==> config.mk <==
export PLATFORM = asap7
export DESIGN_NAME = spi_tx_master
export DESIGN_NICKNAME = d
export VERILOG_FILES = /design/src/rtl/spi_tx_master.sv
export SDC_FILE = /design/constraint.sdc
export NUM_CORES = 1
export LEC_CHECK = 0
export BUFFER_PORTS_ARGS = -buffer_cell BUFx3_ASAP7_75t_R
export CAP_MARGIN = 5
export CORE_MARGIN = 1.2
export CORE_UTILIZATION = 58
export CORNER = TC
export DETAILED_ROUTE_END_ITERATION = 7
export PLACE_DENSITY = 0.8
export SYNTH_ARGS = -nofsm -noshare
export SYNTH_HDL_FRONTEND = slang
export SYNTH_SLANG_ARGS = --single-unit
==> constraint.sdc <==
# times in ps, capacitances in fF
create_clock -name sclk -period 310 [get_ports sclk]
set_input_delay 31 -clock sclk [delete_from_list [all_inputs] [get_ports sclk]]
set_output_delay 31 -clock sclk [all_outputs]
set_load 5 [all_outputs]
==> src/rtl/spi_tx_master.sv <==
// SPI transmit-only master: frames from an external stream or an internal
// incrementing counter, with programmable clock divider and inter-frame gap.
module spi_tx_master #(
  parameter int unsigned DATA_W    = 8,
  parameter int unsigned DIV       = 2,
  parameter int unsigned GAP       = 2,
  parameter bit          LSB_FIRST = 1'b1
) (
  input  logic              sclk,
  input  logic              reset,
  input  logic              src_sel,
  input  logic [DATA_W-1:0] tx_data,
  input  logic              tx_valid,
  output logic              tx_ready,
  output logic              spi_clk,
  output logic              mosi,
  output logic              cs_n,
  output logic              busy,
  output logic              done
);

  localparam logic [1:0] S_IDLE  = 2'd0;
  localparam logic [1:0] S_SHIFT = 2'd1;
  localparam logic [1:0] S_GAP   = 2'd2;

  localparam int unsigned DIV_W = $clog2(2 * DIV);
  localparam int unsigned BIT_W = $clog2(DATA_W);
  localparam int unsigned GAP_W = $clog2(GAP) + 1;

  logic [1:0]        state, state_nxt;
  logic [DATA_W-1:0] shreg, shreg_nxt;
  logic [DATA_W-1:0] counter, counter_nxt;
  logic [DATA_W-1:0] frame, shifted;
  logic [DIV_W-1:0]  div_cnt, div_cnt_nxt;
  logic [BIT_W-1:0]  bit_cnt, bit_cnt_nxt;
  logic [GAP_W-1:0]  gap_cnt, gap_cnt_nxt;
  logic              spi_clk_nxt, mosi_nxt, cs_n_nxt, busy_nxt, done_nxt;

  function automatic logic first_bit(input logic [DATA_W-1:0] d);
    first_bit = LSB_FIRST ? d[0] : d[DATA_W-1];
  endfunction

  function automatic logic [DATA_W-1:0] shift_out(input logic [DATA_W-1:0] d);
    shift_out = LSB_FIRST ? {1'b0, d[DATA_W-1:1]} : {d[DATA_W-2:0], 1'b0};
  endfunction

  assign tx_ready = (state == S_IDLE) && !src_sel && reset;

  // Next-state and next-output logic
  always_comb begin
    state_nxt   = state;
    shreg_nxt   = shreg;
    counter_nxt = counter;
    div_cnt_nxt = div_cnt;
    bit_cnt_nxt = bit_cnt;
    gap_cnt_nxt = gap_cnt;
    spi_clk_nxt = spi_clk;
    mosi_nxt    = mosi;
    cs_n_nxt    = cs_n;
    done_nxt    = 1'b0;
    frame       = src_sel ? counter : tx_data;
    shifted     = shift_out(shreg);

    case (state)
      S_IDLE: begin
        if (src_sel || tx_valid) begin
          if (src_sel) counter_nxt = counter + DATA_W'(1);
          state_nxt   = S_SHIFT;
          shreg_nxt   = frame;
          mosi_nxt    = first_bit(frame);
          cs_n_nxt    = 1'b0;
          spi_clk_nxt = 1'b0;
          div_cnt_nxt = '0;
          bit_cnt_nxt = '0;
        end
      end
      S_SHIFT: begin
        if (div_cnt == DIV_W'(2 * DIV - 1)) begin
          div_cnt_nxt = '0;
          spi_clk_nxt = 1'b0;
          if (bit_cnt == BIT_W'(DATA_W - 1)) begin
            state_nxt   = S_GAP;
            cs_n_nxt    = 1'b1;
            mosi_nxt    = 1'b0;
            done_nxt    = 1'b1;
            gap_cnt_nxt = '0;
          end else begin
            bit_cnt_nxt = bit_cnt + BIT_W'(1);
            shreg_nxt   = shifted;
            mosi_nxt    = first_bit(shifted);
          end
        end else begin
          div_cnt_nxt = div_cnt + DIV_W'(1);
          if (div_cnt == DIV_W'(DIV - 1)) spi_clk_nxt = 1'b1;
        end
      end
      S_GAP: begin
        if (gap_cnt == GAP_W'(GAP - 1)) state_nxt = S_IDLE;
        else gap_cnt_nxt = gap_cnt + GAP_W'(1);
      end
      default: state_nxt = S_IDLE;
    endcase

    busy_nxt = (state_nxt != S_IDLE);
  end

  // State and registered outputs; synchronous active-low reset aborts any frame
  always_ff @(posedge sclk) begin
    if (!reset) begin
      state   <= S_IDLE;
      shreg   <= '0;
      counter <= DATA_W'(1);
      div_cnt <= '0;
      bit_cnt <= '0;
      gap_cnt <= '0;
      spi_clk <= 1'b0;
      mosi    <= 1'b0;
      cs_n    <= 1'b1;
      busy    <= 1'b0;
      done    <= 1'b0;
    end else begin
      state   <= state_nxt;
      shreg   <= shreg_nxt;
      counter <= counter_nxt;
      div_cnt <= div_cnt_nxt;
      bit_cnt <= bit_cnt_nxt;
      gap_cnt <= gap_cnt_nxt;
      spi_clk <= spi_clk_nxt;
      mosi    <= mosi_nxt;
      cs_n    <= cs_n_nxt;
      busy    <= busy_nxt;
      done    <= done_nxt;
    end
  end

endmodule

# ---- Word level (Yosys, flattened, before mapping)
# Cells that the tools add are included.
dict set report word_totals {
  output_inout_bits 6
  word_cells 76
  reg_bits 30
  input_bits 12
}
dict set report op_classes {
  reduce_logical 16
  eq_ne 12
  n_addsub 4
  mux 33
}
# cell count
set op_table {}
lappend op_table {{$mux 8} 4}
lappend op_table {{$mux 2} 9}
lappend op_table {{$pmux 8 s2} 1}
lappend op_table {{$reduce_and 3->1} 4}
lappend op_table {{$reduce_and 4->1} 3}
lappend op_table {{$mux 1} 9}
lappend op_table {{$mux 3} 3}
lappend op_table {{$add 8x1->8 const B} 1}
lappend op_table {{$ne 2x2->1 const B} 4}
lappend op_table {{$pmux 2 s2} 2}
lappend op_table {{$eq 2x1->1 const B} 3}
lappend op_table {{$pmux 1 s2} 3}
lappend op_table {{$pmux 2 s3} 1}
lappend op_table {{$pmux 3 s2} 1}
lappend op_table {{$reduce_bool 2->1} 3}
lappend op_table {{$add 2x1->2 const B} 2}
lappend op_table {{$eq 2x2->1 const B} 2}
lappend op_table {{$add 3x1->3 const B} 1}
lappend op_table {{$eq 3x3->1 const B} 1}
lappend op_table {{$ne 3x3->1 const B} 1}
lappend op_table {{$logic_and 1x1->1} 2}
lappend op_table {{$logic_not 2->1} 1}
lappend op_table {{$ne 2x1->1 const B} 1}
lappend op_table {{$reduce_and 2->1} 1}
lappend op_table {{2 further kinds} 2}

# ---- Depth between registers and ports, before layout
# Gate-level depths: netlist of the first run.
dict set report logic_depth {
  depth_word 5
  mapped_depth 6
  ltp_nobuf 4
}

# ---- Worst setup path before layout of the first run
# OpenSTA, ideal clock, no wires.
dict set report synth_path {
  path_kind {reg2reg}
  start {register bit_cnt[0]}
  end {register shreg[1]}
  stages_incl_launch_ff 5
  required_ps 290.2
  t_arrival_ps 211.3
  setup_slack_ps 79.0
  period_less_slack_ps 231.0
  setup_ps 19.8
  n_path_buf 0
  cell_sequence {DFFHQNx1 > NOR3x1 > AND3x1 > NOR2x1 > AO31x2}
}
dict set report synth_between {
  elab_chain_len 3
}
# element line
set synth_rtl {}
lappend synth_rtl {{from (decl)} 35} ;# logic [BIT_W-1:0] bit_cnt, bit_cnt_nxt;
lappend synth_rtl {{from (signal assigned)} 126} ;# bit_cnt <= bit_cnt_nxt;
lappend synth_rtl {{$eq 3x3->1} 81} ;# if (bit_cnt == BIT_W'(DATA_W - 1)) begin
lappend synth_rtl {{$ne 2x2->1 (no source line)} -}
lappend synth_rtl {{$reduce_and 4->1 (no source line)} -}
lappend synth_rtl {{to (signal assigned)} 123} ;# shreg <= shreg_nxt;
lappend synth_rtl {{to (decl)} 31} ;# logic [DATA_W-1:0] shreg, shreg_nxt;
# No other way between the ends.
# A chain may end at the register's enable or synchronous reset.

# ---- Final worst setup path of the first run
dict set report layout_path {
  start {register state[0]}
  end {register shreg[2]}
}
dict set report layout_between {
  elab_chain_len 3
  elab_cells_between_ends 8
  cone_classes {4 x eq/ne; 1 x mux; 3 x reduce/logical}
}
# element line
set layout_rtl {}
lappend layout_rtl {{from (decl)} 30} ;# logic [1:0] state, state_nxt;
lappend layout_rtl {{from (signal assigned)} 122} ;# state <= state_nxt;
lappend layout_rtl {{$eq 2x1->1 / $logic_not 2->1 (equally long branches)} 64} ;# case (state)
lappend layout_rtl {{$ne 2x2->1 (no source line), or another cell as far along} -}
lappend layout_rtl {{$reduce_and 4->1 (no source line)} -}
# Several ways; a longest one is shown, not always the timed one.

==> summary.md, run 1 <==
| Metric | Value |
|---|---|
| Routed len/inst | 1.55 µm |
| CTS tree | done |
| Initial core utilization | 61.9% |
| Setup Buffers After CTS | 0 |
| Routed WL | 359 µm |
| Yosys top cell by area | DFFHQNx1 |
| FF-to-FF Start | state[0] |
| Post-Synthesis Mean Instance Area | 0.132 µm² |
| Tmin final | 257 ps |
| Max FO, Critical Path | 16 |
| Post-synth ARST share | 0% |
| Number of CTS-inserted buffers | 5 |
| Fmax | 3890 MHz |
| Largest net degree at the start of global routing | 34 |
| PD cells | 9860 nW/µm² |
| Mapped Area | 22.6 µm² |
| CTS Buffer Depth | 2 |
| Post-route antenna net violation count | 0 |
| Dpl hpwl | 278 µm |
| M3 wire len | 177 µm |
| Seq/Total Area, Yosys | 37.4% |
| DIE WIDTH | 8.65 µm |
| Mapped Nets | 184 |
| H-tree depth | 2 |
| Critical path class | reg2reg |
| Nets | 199 |
| Die height | 8.65 µm |
| Port Buf Inserts | 17 |
| Hold Crit Class | in2reg |
| CP Launch Point | state[0] |
| Comb pwr share | 18.9% |
| Share of layout cells above drive strength 1 | 38.3% |
| M4 WL | 22 µm |
| Vias per cell | 6.33 |
| Sw Share | 26.9% |
| Initial DRC count | 17 |
| Die Footprint | 74.8 µm² |
| Part of the power in registers | 49.7% |
| Rows | 22 |
| Worst Setup Start Kind | flop |
| Flops & latches, synth | 29 |
| Fin. max-slew vios | 0 |
| Global routing usage on M4 | 2.81% |
| Endpoint class of the critical path | flop |
| GR Layer Usage M3 | 11.9% |
| DRT Pass-1 Iters | 3 |
| Gr busiest metal | M2 |
| Most common cell in the synthesized netlist | DFFHQNx1 |
| CTS Hold Bufs | 0 |
| Synth top area share | 37.4% |
| I/O pin count | 18 |
| Root Driver | BUFx2 |
| M2 WL | 142 µm |
| HP Start | reset |
| Worst Tran Pin Value | 75.9 ps |
| Leak | 21.3 nW |
| RSZ-0062 raised after global routing | false |
| Setup TNS | 0 ps |
| Vias post-DR | 1,468 |
| Clock share of power | 31.5% |
| Worst-path clk slew | 29 ps |
| P_sw | 0.0673 mW |
| # DRC | 0 |
| Most instantiated cells after synthesis | 29 x DFFHQNx1, 28 x INVx1, 14 x AND2x2 |
| Number of diodes | 0 |
| Count of final setup violators | 0 |
| Mapped Cells | 172 |
| Worst Path Required | 346 ps |
| Final hold vios | 0 |
| Synth cell types | 30 |
| Arrival @ worst endpoint | 294 ps |
| Overflow after GRT | 0 |
| Core Area | 36.6 µm² |
| Final hold slack | 16.1 ps |
| First-pass GRT wire length | 614 µm |
| Maximum VDD drop | 2.87 mV |
| RD Place Congestion | 0.476 |
| Outcome | completed |
| Post-CTS sizing | 0 |
| Clock Latency Late Sink | 50 ps |
| M2 Track Usage GR | 13.4% |
| Max cap viols | 0 |
| Main area contributors after synthesis | DFFHQNx1 37%, AO31x2 6.2%, OA211x2 5.7% |
| Relative slew slack | 76.3% |
| Vias in the first global route | 1,411 |
| Ys flop type | DFFHQNx1 |
| Global Route Usage Sum | 6.33% |
| Fin crit share | 83.0% |
| Fill cell count | 192 |
| Clock sinks | 29 |
| Internal | 0.183 mW |
| Yosys warns | 1 |
| Area Overhead vs Synth | 12.3% |
| Clk_skew | 5.47 ps |
==> worst paths after layout <==
kind | end | slack (ps) | cells past startpoint
worst max-delay path | shreg[2] | 53 | 4
worst min-delay path | counter[0] | 16 | 2
worst max register to register | shreg[2] | 53 | 4
worst min register to register | bit_cnt[2] | 69 | 1
==> layer usage <==
layer	up-vias	share of wire, %
M5	0	4.7
M2	769	40
M1	624	-
M7	-	0
M6	0	0
M3	57	49
M4	18	6.1
==> worst max-delay path: stages (launching register included) <==
cell	delay, ps
DFFHQNx1	80
OR3x1	39
AO21x2	43
NOR2x1	46
AO31x2	33
==> power groups by stage <==
stage | registers (mW) | logic, mW | clock network, mW
global placement | 0.129 | 0.0468 | 0
detailed placement | 0.129 | 0.0475 | 0
floorplan | 0.127 | 0.0428 | 0
global route | 0.125 | 0.0498 | 0.0839
CTS | 0.124 | 0.0475 | 0.0796
finish | 0.124 | 0.0473 | 0.0789
==> layout by cell type (no fill, tap or decap), types with 2 or more instances in the layout <==
cell type  count
AO32x1         2
AND2x2        14
AND3x1         9
NAND2x1        5
NOR2x1         8
OA211x2       11
OR4x1          3
OAI21x1        5
INVx1         28
XNOR2x1        2
AOI211x1       2
BUFx4f         2
BUFx3         19
OR5x1          2
OR3x1          6
AO31x2         6
DFFHQNx1      29
AO221x1        7
BUFx2          5
AO21x1         3
OA21x2        10
==> sequential cells by signal (all words and copies together) (netlist names) <==
signal and cells:
bit_cnt 3, busy 1, counter 8, cs_n 1
div_cnt 2, done 1, gap_cnt 2, mosi 1
shreg 7, spi_clk 1, state 2
==> per-stage QoR <==
step / setup slack [ps] / utilization, % / total power [mW] / std cells / cell area [µm²]
finish: 52.7 / 69.5 / 0.251 / 232 / 25.4
detailed placement: 55.3 / 67.3 / 0.177 / 224 / 24.6
CTS: 52.5 / 69.5 / 0.252 / 232 / 25.4
global route: 42.3 / 69.5 / 0.259 / 232 / 25.4
global placement: 62.1 / 67.3 / 0.176 / 224 / 24.6
floorplan: 79.0 / - / 0.170 / 172 / 22.6
==> cell type report <==
type                    instances  area (µm²)  share of cell area [%]
clock buffers                   8       0.802                    3.16
well taps                      44        1.28                    5.05
flip-flops and latches         29        8.46                    33.3
multi-input cells             104        12.0                    47.2
repair buffers                 19        1.66                    6.54
inverters                      28        1.22                    4.82
==> cells by family after synthesis <==
kind of cell | count (synthesis) | synth area share [%]
simple gates | 51 | 21.0
compound gates | 50 | 29.7
buf+inv | 39 | 9.66
flops | 29 | 37.4
xor+xnor | 3 | 2.26
Note: power is estimated with default switching activity, not from simulation.
==> inputs of run 2 (changes only) <==
Clock period 310 ps to 250 ps, I/O delays scaled along.
==> summary.md, run 2 (synthesis gave the netlist of run 1 again) <==
| Metric | Value |
|---|---|
| Critical path class | reg2out |
| Routed len/inst | 1.54 µm (-0.62%) |
| Arrival @ worst endpoint | 212 ps (-81 ps) |
| Largest Register | counter |
| Final hold vios | 0 (unchanged) |
| Area Overhead vs Synth | 14.2% |
| Count of final setup violators | 0 (unchanged) |
| Die Footprint | 74.8 µm² (unchanged) |
| RD Place Congestion | 0.471 (-0.90%) |
| Nets | 206 (+3.5%) |
| Outcome | completed |
| Inst Count DP | 231 (+3.1%) |
| Endpoint class of the critical path | output port |
| RR Endpoint | shreg[5] |
| Max cap viols | 0 (unchanged) |
| Setup ws final | 12.7 ps (-40.0 ps) |
| # DRC | 0 (unchanged) |
| Reg2Reg Depth | 5 (+1) |
| Rows | 22 (unchanged) |
| Setup Buffers After CTS | 0 (unchanged) |
| DIE WIDTH | 8.65 µm (unchanged) |
| Max FO, Critical Path | 8 (-8) |
| Worst Path Required | 225 ps (-121 ps) |
| Area of the multi-input gates | 12.0 µm² (+0.49%) |
| I/O pin count | 18 (unchanged) |
| Clock Latency Late Sink | 49 ps (about the same) |
| Tmin final | 237 ps |
| Largest net degree at the start of global routing | 34 (unchanged) |
| CTS tree | done |
| CTS Hold Bufs | 0 (unchanged) |
| Global Route Usage Sum | 6.34% (+0.0083 points) |
| Worst Setup Start Kind | flop |
| Routed WL | 366 µm (+1.9%) |
| Max FFs per register | 8 (unchanged) |
| Largest registers | counter x8, shreg x7, bit_cnt x3 |
| RSZ-0062 raised after global routing | false |
| Root Driver | BUFx2 |
| Number of CTS-inserted buffers | 5 (unchanged) |
| Pre-CTS setup slack | 1.23 ps (-54.1 ps) |
| HP Start | reset |
| CTS Buffer Depth | 2 (unchanged) |
| FF-to-FF Start | state[0] |
| Initial DRC count | 57 (+40) |
| Worst Tran Pin Value | 74.9 ps (-0.973 ps) |
| Vias in the first global route | 1,443 (+2.3%) |
| Worst hold path depth | 2 (unchanged) |
| Fin. max-slew vios | 0 (unchanged) |
| Core Area | 36.6 µm² (unchanged) |
| R2R Setup Slk | 17 ps (-36 ps) |
| Pwr Total | 0.292 mW (+16%) |
| Setup TNS | 0 ps (unchanged) |
| First-pass GRT wire length | 623 µm (+1.5%) |
| Non-filler cells, final | 238 (+2.6%) |
| Fill cell count | 185 (-3.6%) |
| DRT Pass-1 Iters | 2 (-1) |
| Register area | 8.46 µm² (unchanged) |
| Vias post-DR | 1,537 (+4.7%) |
| Maximum VDD drop | 3.10 mV (+8.0%) |
| Post-CTS sizing | 0 (unchanged) |
| Vias per cell | 6.46 (+2.1%) |
| Worst-path clk slew | 26 ps (-2 ps) |
| Share of layout cells above drive strength 1 | 40.7% (+2.4 points) |
| Fin crit share | 94.9% |
| PD cells | 11,300 nW/µm² (+15%) |
| Relative slew slack | 76.6% (+0.30 points) |
| Initial core utilization | 61.9% (unchanged) |
| Clk_skew | 3.35 ps (-2.13 ps) |
| Hold Crit Class | in2reg |
| H-tree depth | 2 (unchanged) |
| WHS Endpoint | counter[0] |
| Fmax | 4210 MHz |
| Die height | 8.65 µm (unchanged) |
| Clock sinks | 29 (unchanged) |
| Most frequent cells in the layout | 29 x DFFHQNx1, 28 x INVx1, 26 x BUFx3, 14 x AND2x2, 11 x OA211x2 |
| Most common cell after layout, fill and taps aside | DFFHQNx1 |
| Dpl hpwl | 283 µm (+1.7%) |
| Post-route antenna net violation count | 0 (unchanged) |
| Number of diodes | 0 (unchanged) |
| Leak | 22.1 nW (+4.0%) |
| Port Buf Inserts | 17 (unchanged) |
| Overflow after GRT | 0 (unchanged) |
run 2: cell types whose count changed in the layout (fill, tap and decap cells not counted):
| cell | previous run | this run |
|---|---|---|
| NOR2x1 | 8 | 7 |
| NOR2x2 | 0 | 1 |
| BUFx3 | 19 | 26 |
| BUFx2 | 5 | 6 |
| BUFx10 | 1 | 0 |
| BUFx4f | 2 | 1 |
run 2: worst max-delay path by stage:
stage	start	to	slack [ps]	depth (start not counted)
final	state[1]	tx_ready	13	3
after global routing	state[1]	tx_ready	4	3
after CTS	state[0]	shreg[6]	2	5
after detailed placement	state[0]	shreg[6]	1	5
after global placement	state[0]	shreg[1]	7	5
after floorplan	bit_cnt[0]	shreg[1]	19	4
run 2: cell type report:
class / instances / share of cell area [%]
inverters: 28 / 4.74
flip-flops and latches: 29 / 32.7
repair buffers: 26 / 8.80
clock buffers: 7 / 2.14
well taps: 44 / 4.97
multi-input cells: 104 / 46.6
run 2: critical path, stage by stage, from the launching register on:
cell	delay [ps]
DFFHQNx1	71
BUFx3	32
AND4x2	35
BUFx3	24
run 2: through the flow:
stage	hold WS (ps)	utilization (%)	cell area, µm²
detailed placement	65.3	69.0	25.2
global placement	65.2	69.0	25.2
global route	9.07	70.7	25.8
CTS	7.94	70.5	25.8
floorplan	45.7	-	22.6
finish	11.2	70.7	25.8
run 2: routing by layer:
layer | vias to the layer above | wire [µm] | part of all wire [%] | global-route usage (%)
M1 | 639 | - | - | -
M2 | 805 | 146 | 40 | 14.0
M3 | 74 | 175 | 48 | 11.5
M4 | 19 | 27 | 7.4 | 2.65
M5 | 0 | 17 | 4.6 | 2.87
M6 | 0 | 0 | 0 | 0
M7 | - | 0 | 0 | 0
run 2: where the power goes:
group          leakage (nW)  switching, mW  internal [mW]  total (mW)
combinational          15.1         0.0323         0.0307      0.0630
clock                 0.546         0.0443         0.0315      0.0758
sequential             6.44        0.00545          0.147       0.153
total                  22.1         0.0821          0.210       0.292
==> inputs of run 3 (changes only) <==
Settings changed: CORE_UTILIZATION 58 to 45, PLACE_DENSITY 0.8 to 0.65.
==> summary.md, run 3 (synthesis gave the netlist of run 1 again) <==
| Metric | Value |
|---|---|
| Root Driver | BUFx2 |
| Largest registers | counter x8, shreg x7, bit_cnt x3 |
| PD cells | 12,000 nW/µm² (+6.3%) |
| Clock Latency Late Sink | 50 ps (about the same) |
| Rows | 25 (+14%) |
| Max FO, Critical Path | 13 (+5) |
| Most frequent CP cell | BUFx3 |
| Slowest CP cell | DFFHQNx1 |
| CTS tree | done |
| Most frequent cells in the layout | 28 x INVx1, 28 x DFFHQNx1, 25 x BUFx3, 14 x AND2x2, 11 x OA211x2 |
| Leak | 22.6 nW (+2.4%) |
| Core Util, Final | 55.6% (-15 points) |
| WHS Endpoint | counter[0] |
| Die Footprint | 90.1 µm² (+21%) |
| Tmin final | 241 ps (+3.49 ps) |
| Worst hold path depth | 2 (unchanged) |
| Worst-path clk slew | 29 ps (+3 ps) |
| Count of final setup violators | 0 (unchanged) |
| R2R Setup Slk | 9 ps (-8 ps) |
| DRT Pass-1 Iters | 3 (+1) |
| Pwr Total | 0.316 mW (+8.3%) |
| Buf+Inv Stages, Crit Path | 2 (unchanged) |
| Number of CTS-inserted buffers | 5 (unchanged) |
| Worst Tran Pin Value | 74.9 ps (-0.0152 ps) |
| Clock sinks | 29 (unchanged) |
| Share of layout cells above drive strength 1 | 41.5% (+0.82 points) |
| Overflow after GRT | 0 (unchanged) |
| Area Overhead vs Synth | 16.4% |
| RD Place Congestion | 0.482 (+2.2%) |
| Maximum VDD drop | 2.06 mV (-34%) |
| Clk_skew | 3.97 ps (+0.629 ps) |
| Fin area | 26.3 µm² (+1.9%) |
| Hold Crit Class | in2reg |
| Outcome | completed |
| Fmax | 4150 MHz (-1.5%) |
| Post-route antenna net violation count | 0 (unchanged) |
| Cell Area, Placed | 25.5 µm² (+0.92%) |
| First-pass GRT wire length | 640 µm (+2.7%) |
| CP max stage delay | 73 ps (+2 ps) |
| Number of diodes | 0 (unchanged) |
| Endpoint class of the critical path | flop |
| RSZ-0062 raised after global routing | false |
| Final hold vios | 0 (unchanged) |
| Largest net degree at the start of global routing | 34 (unchanged) |
| Reg2Reg Depth | 6 (+1) |
| Die height | 9.49 µm (+9.8%) |
| Vias post-DR | 1,521 (-1.0%) |
| Initial DRC count | 12 (-79%) |
| # DRC | 0 (unchanged) |
| Global Route Usage Sum | 5.62% (-0.71 points) |
| H-tree depth | 2 (unchanged) |
| Vias per cell | 6.21 (-3.9%) |
| Initial core utilization | 47.8% (-14 points) |
| CP top delay family | compound AO/OA/AOI/OAI gates |
| Largest Register | counter |
| FF-to-FF Start | state[0] |
| Non-filler cells, final | 245 (+2.9%) |
| Routed len/inst | 1.53 µm (-0.20%) |
| RR Endpoint | bit_cnt[0] |
| Max FFs per register | 8 (unchanged) |
| Fin. max-slew vios | 0 (unchanged) |
| Fin crit share | 96.3% (+1.4 points) |
| CTS Buffer Depth | 2 (unchanged) |
| Routed WL | 376 µm (+2.7%) |
| I/O pin count | 18 (unchanged) |
| Setup TNS | 0 ps (unchanged) |
| Nets | 206 (unchanged) |
| Vias in the first global route | 1,480 (+2.6%) |
| Critical path class | reg2reg |
| HP Start | reset |
| DIE WIDTH | 9.49 µm (+9.8%) |
| Port Buf Inserts | 17 (unchanged) |
| Max cap viols | 0 (unchanged) |
| Crit path cell chain | BUFx3, OAI21x1, AO21x2, BUFx3, AO32x1, AND2x2 |
| Worst Setup Start Kind | flop |
| Inst Count DP | 237 (+2.6%) |
| Worst Path Required | 288 ps (+63 ps) |
| Dpl hpwl | 285 µm (+0.81%) |
| Core Area | 47.4 µm² (+30%) |
| Relative slew slack | 76.6% (about the same) |
| Arrival @ worst endpoint | 279 ps (+67 ps) |
| CTS Hold Bufs | 0 (unchanged) |
-- run 3: worst max-delay path by stage --
stage | end | cells after the start | startpoint | slack (ps)
5_1_grt | bit_cnt[0] | 6 | state[0] | 0.2
6_report | bit_cnt[0] | 6 | state[0] | 9
4_1_cts | shreg[6] | 5 | state[0] | 3
3_5_place_dp | shreg[6] | 5 | state[0] | 4
2_1_floorplan | shreg[1] | 4 | bit_cnt[0] | 19
3_3_place_gp | shreg[4] | 5 | state[0] | 9
-- run 3: layout make-up --
cell class              instances  area [µm²]
clock buffers                   8       0.802
fillers                       271        21.1
inverters                      28        1.22
multi-input cells             104        12.0
flip-flops and latches         29        8.47
well taps                      50        1.46
repair buffers                 26        2.33
-- run 3: where the power goes --
part           leakage [nW]  total, mW  internal [mW]  switching (mW)
Clock                 0.921     0.0995         0.0514          0.0481
Sequential             6.49      0.153          0.147         0.00554
Combinational          15.2     0.0636         0.0313          0.0323
Total                  22.6      0.316          0.230          0.0859
-- run 3: repair_timing --
| action | in CTS | in global routing |
|---|---|---|
| setup buffers | 0 | 0 |
| hold endpoints to repair | 0 | 0 |
| resized for setup | 0 | 2 |
| endpoints found under the setup margin | 0 | 7 |
-- run 3: worst reg2reg max path, delay by kind of cell, from the launching register on --
kind | cells | stage delay (ps)
AOI/OAI and AO/OA | 3 | 74
and+or+nand+nor | 1 | 20
buffers and inverters | 2 | 63
DFF | 1 | 73
-- run 3: through the flow --
| stage | worst slack, ps | hold slack [ps] |
|---|---|---|
| 5_1_grt | 0.181 | 9.66 |
| 3_3_place_gp | 9.21 | 67.4 |
| 2_1_floorplan | 19.0 | 45.7 |
| 6_report | 9.17 | 9.89 |
| 4_1_cts | 2.76 | 6.83 |
| 3_5_place_dp | 3.72 | 66.1 |
-- run 3: metal layers --
metal	track usage (%)	wire length (µm)	vias up
M6	0	0	0
M1	-	-	639
M5	2.66	18	0
M3	10.1	174	63
M7	0	0	-
M4	2.37	26	19
M2	12.4	157	800
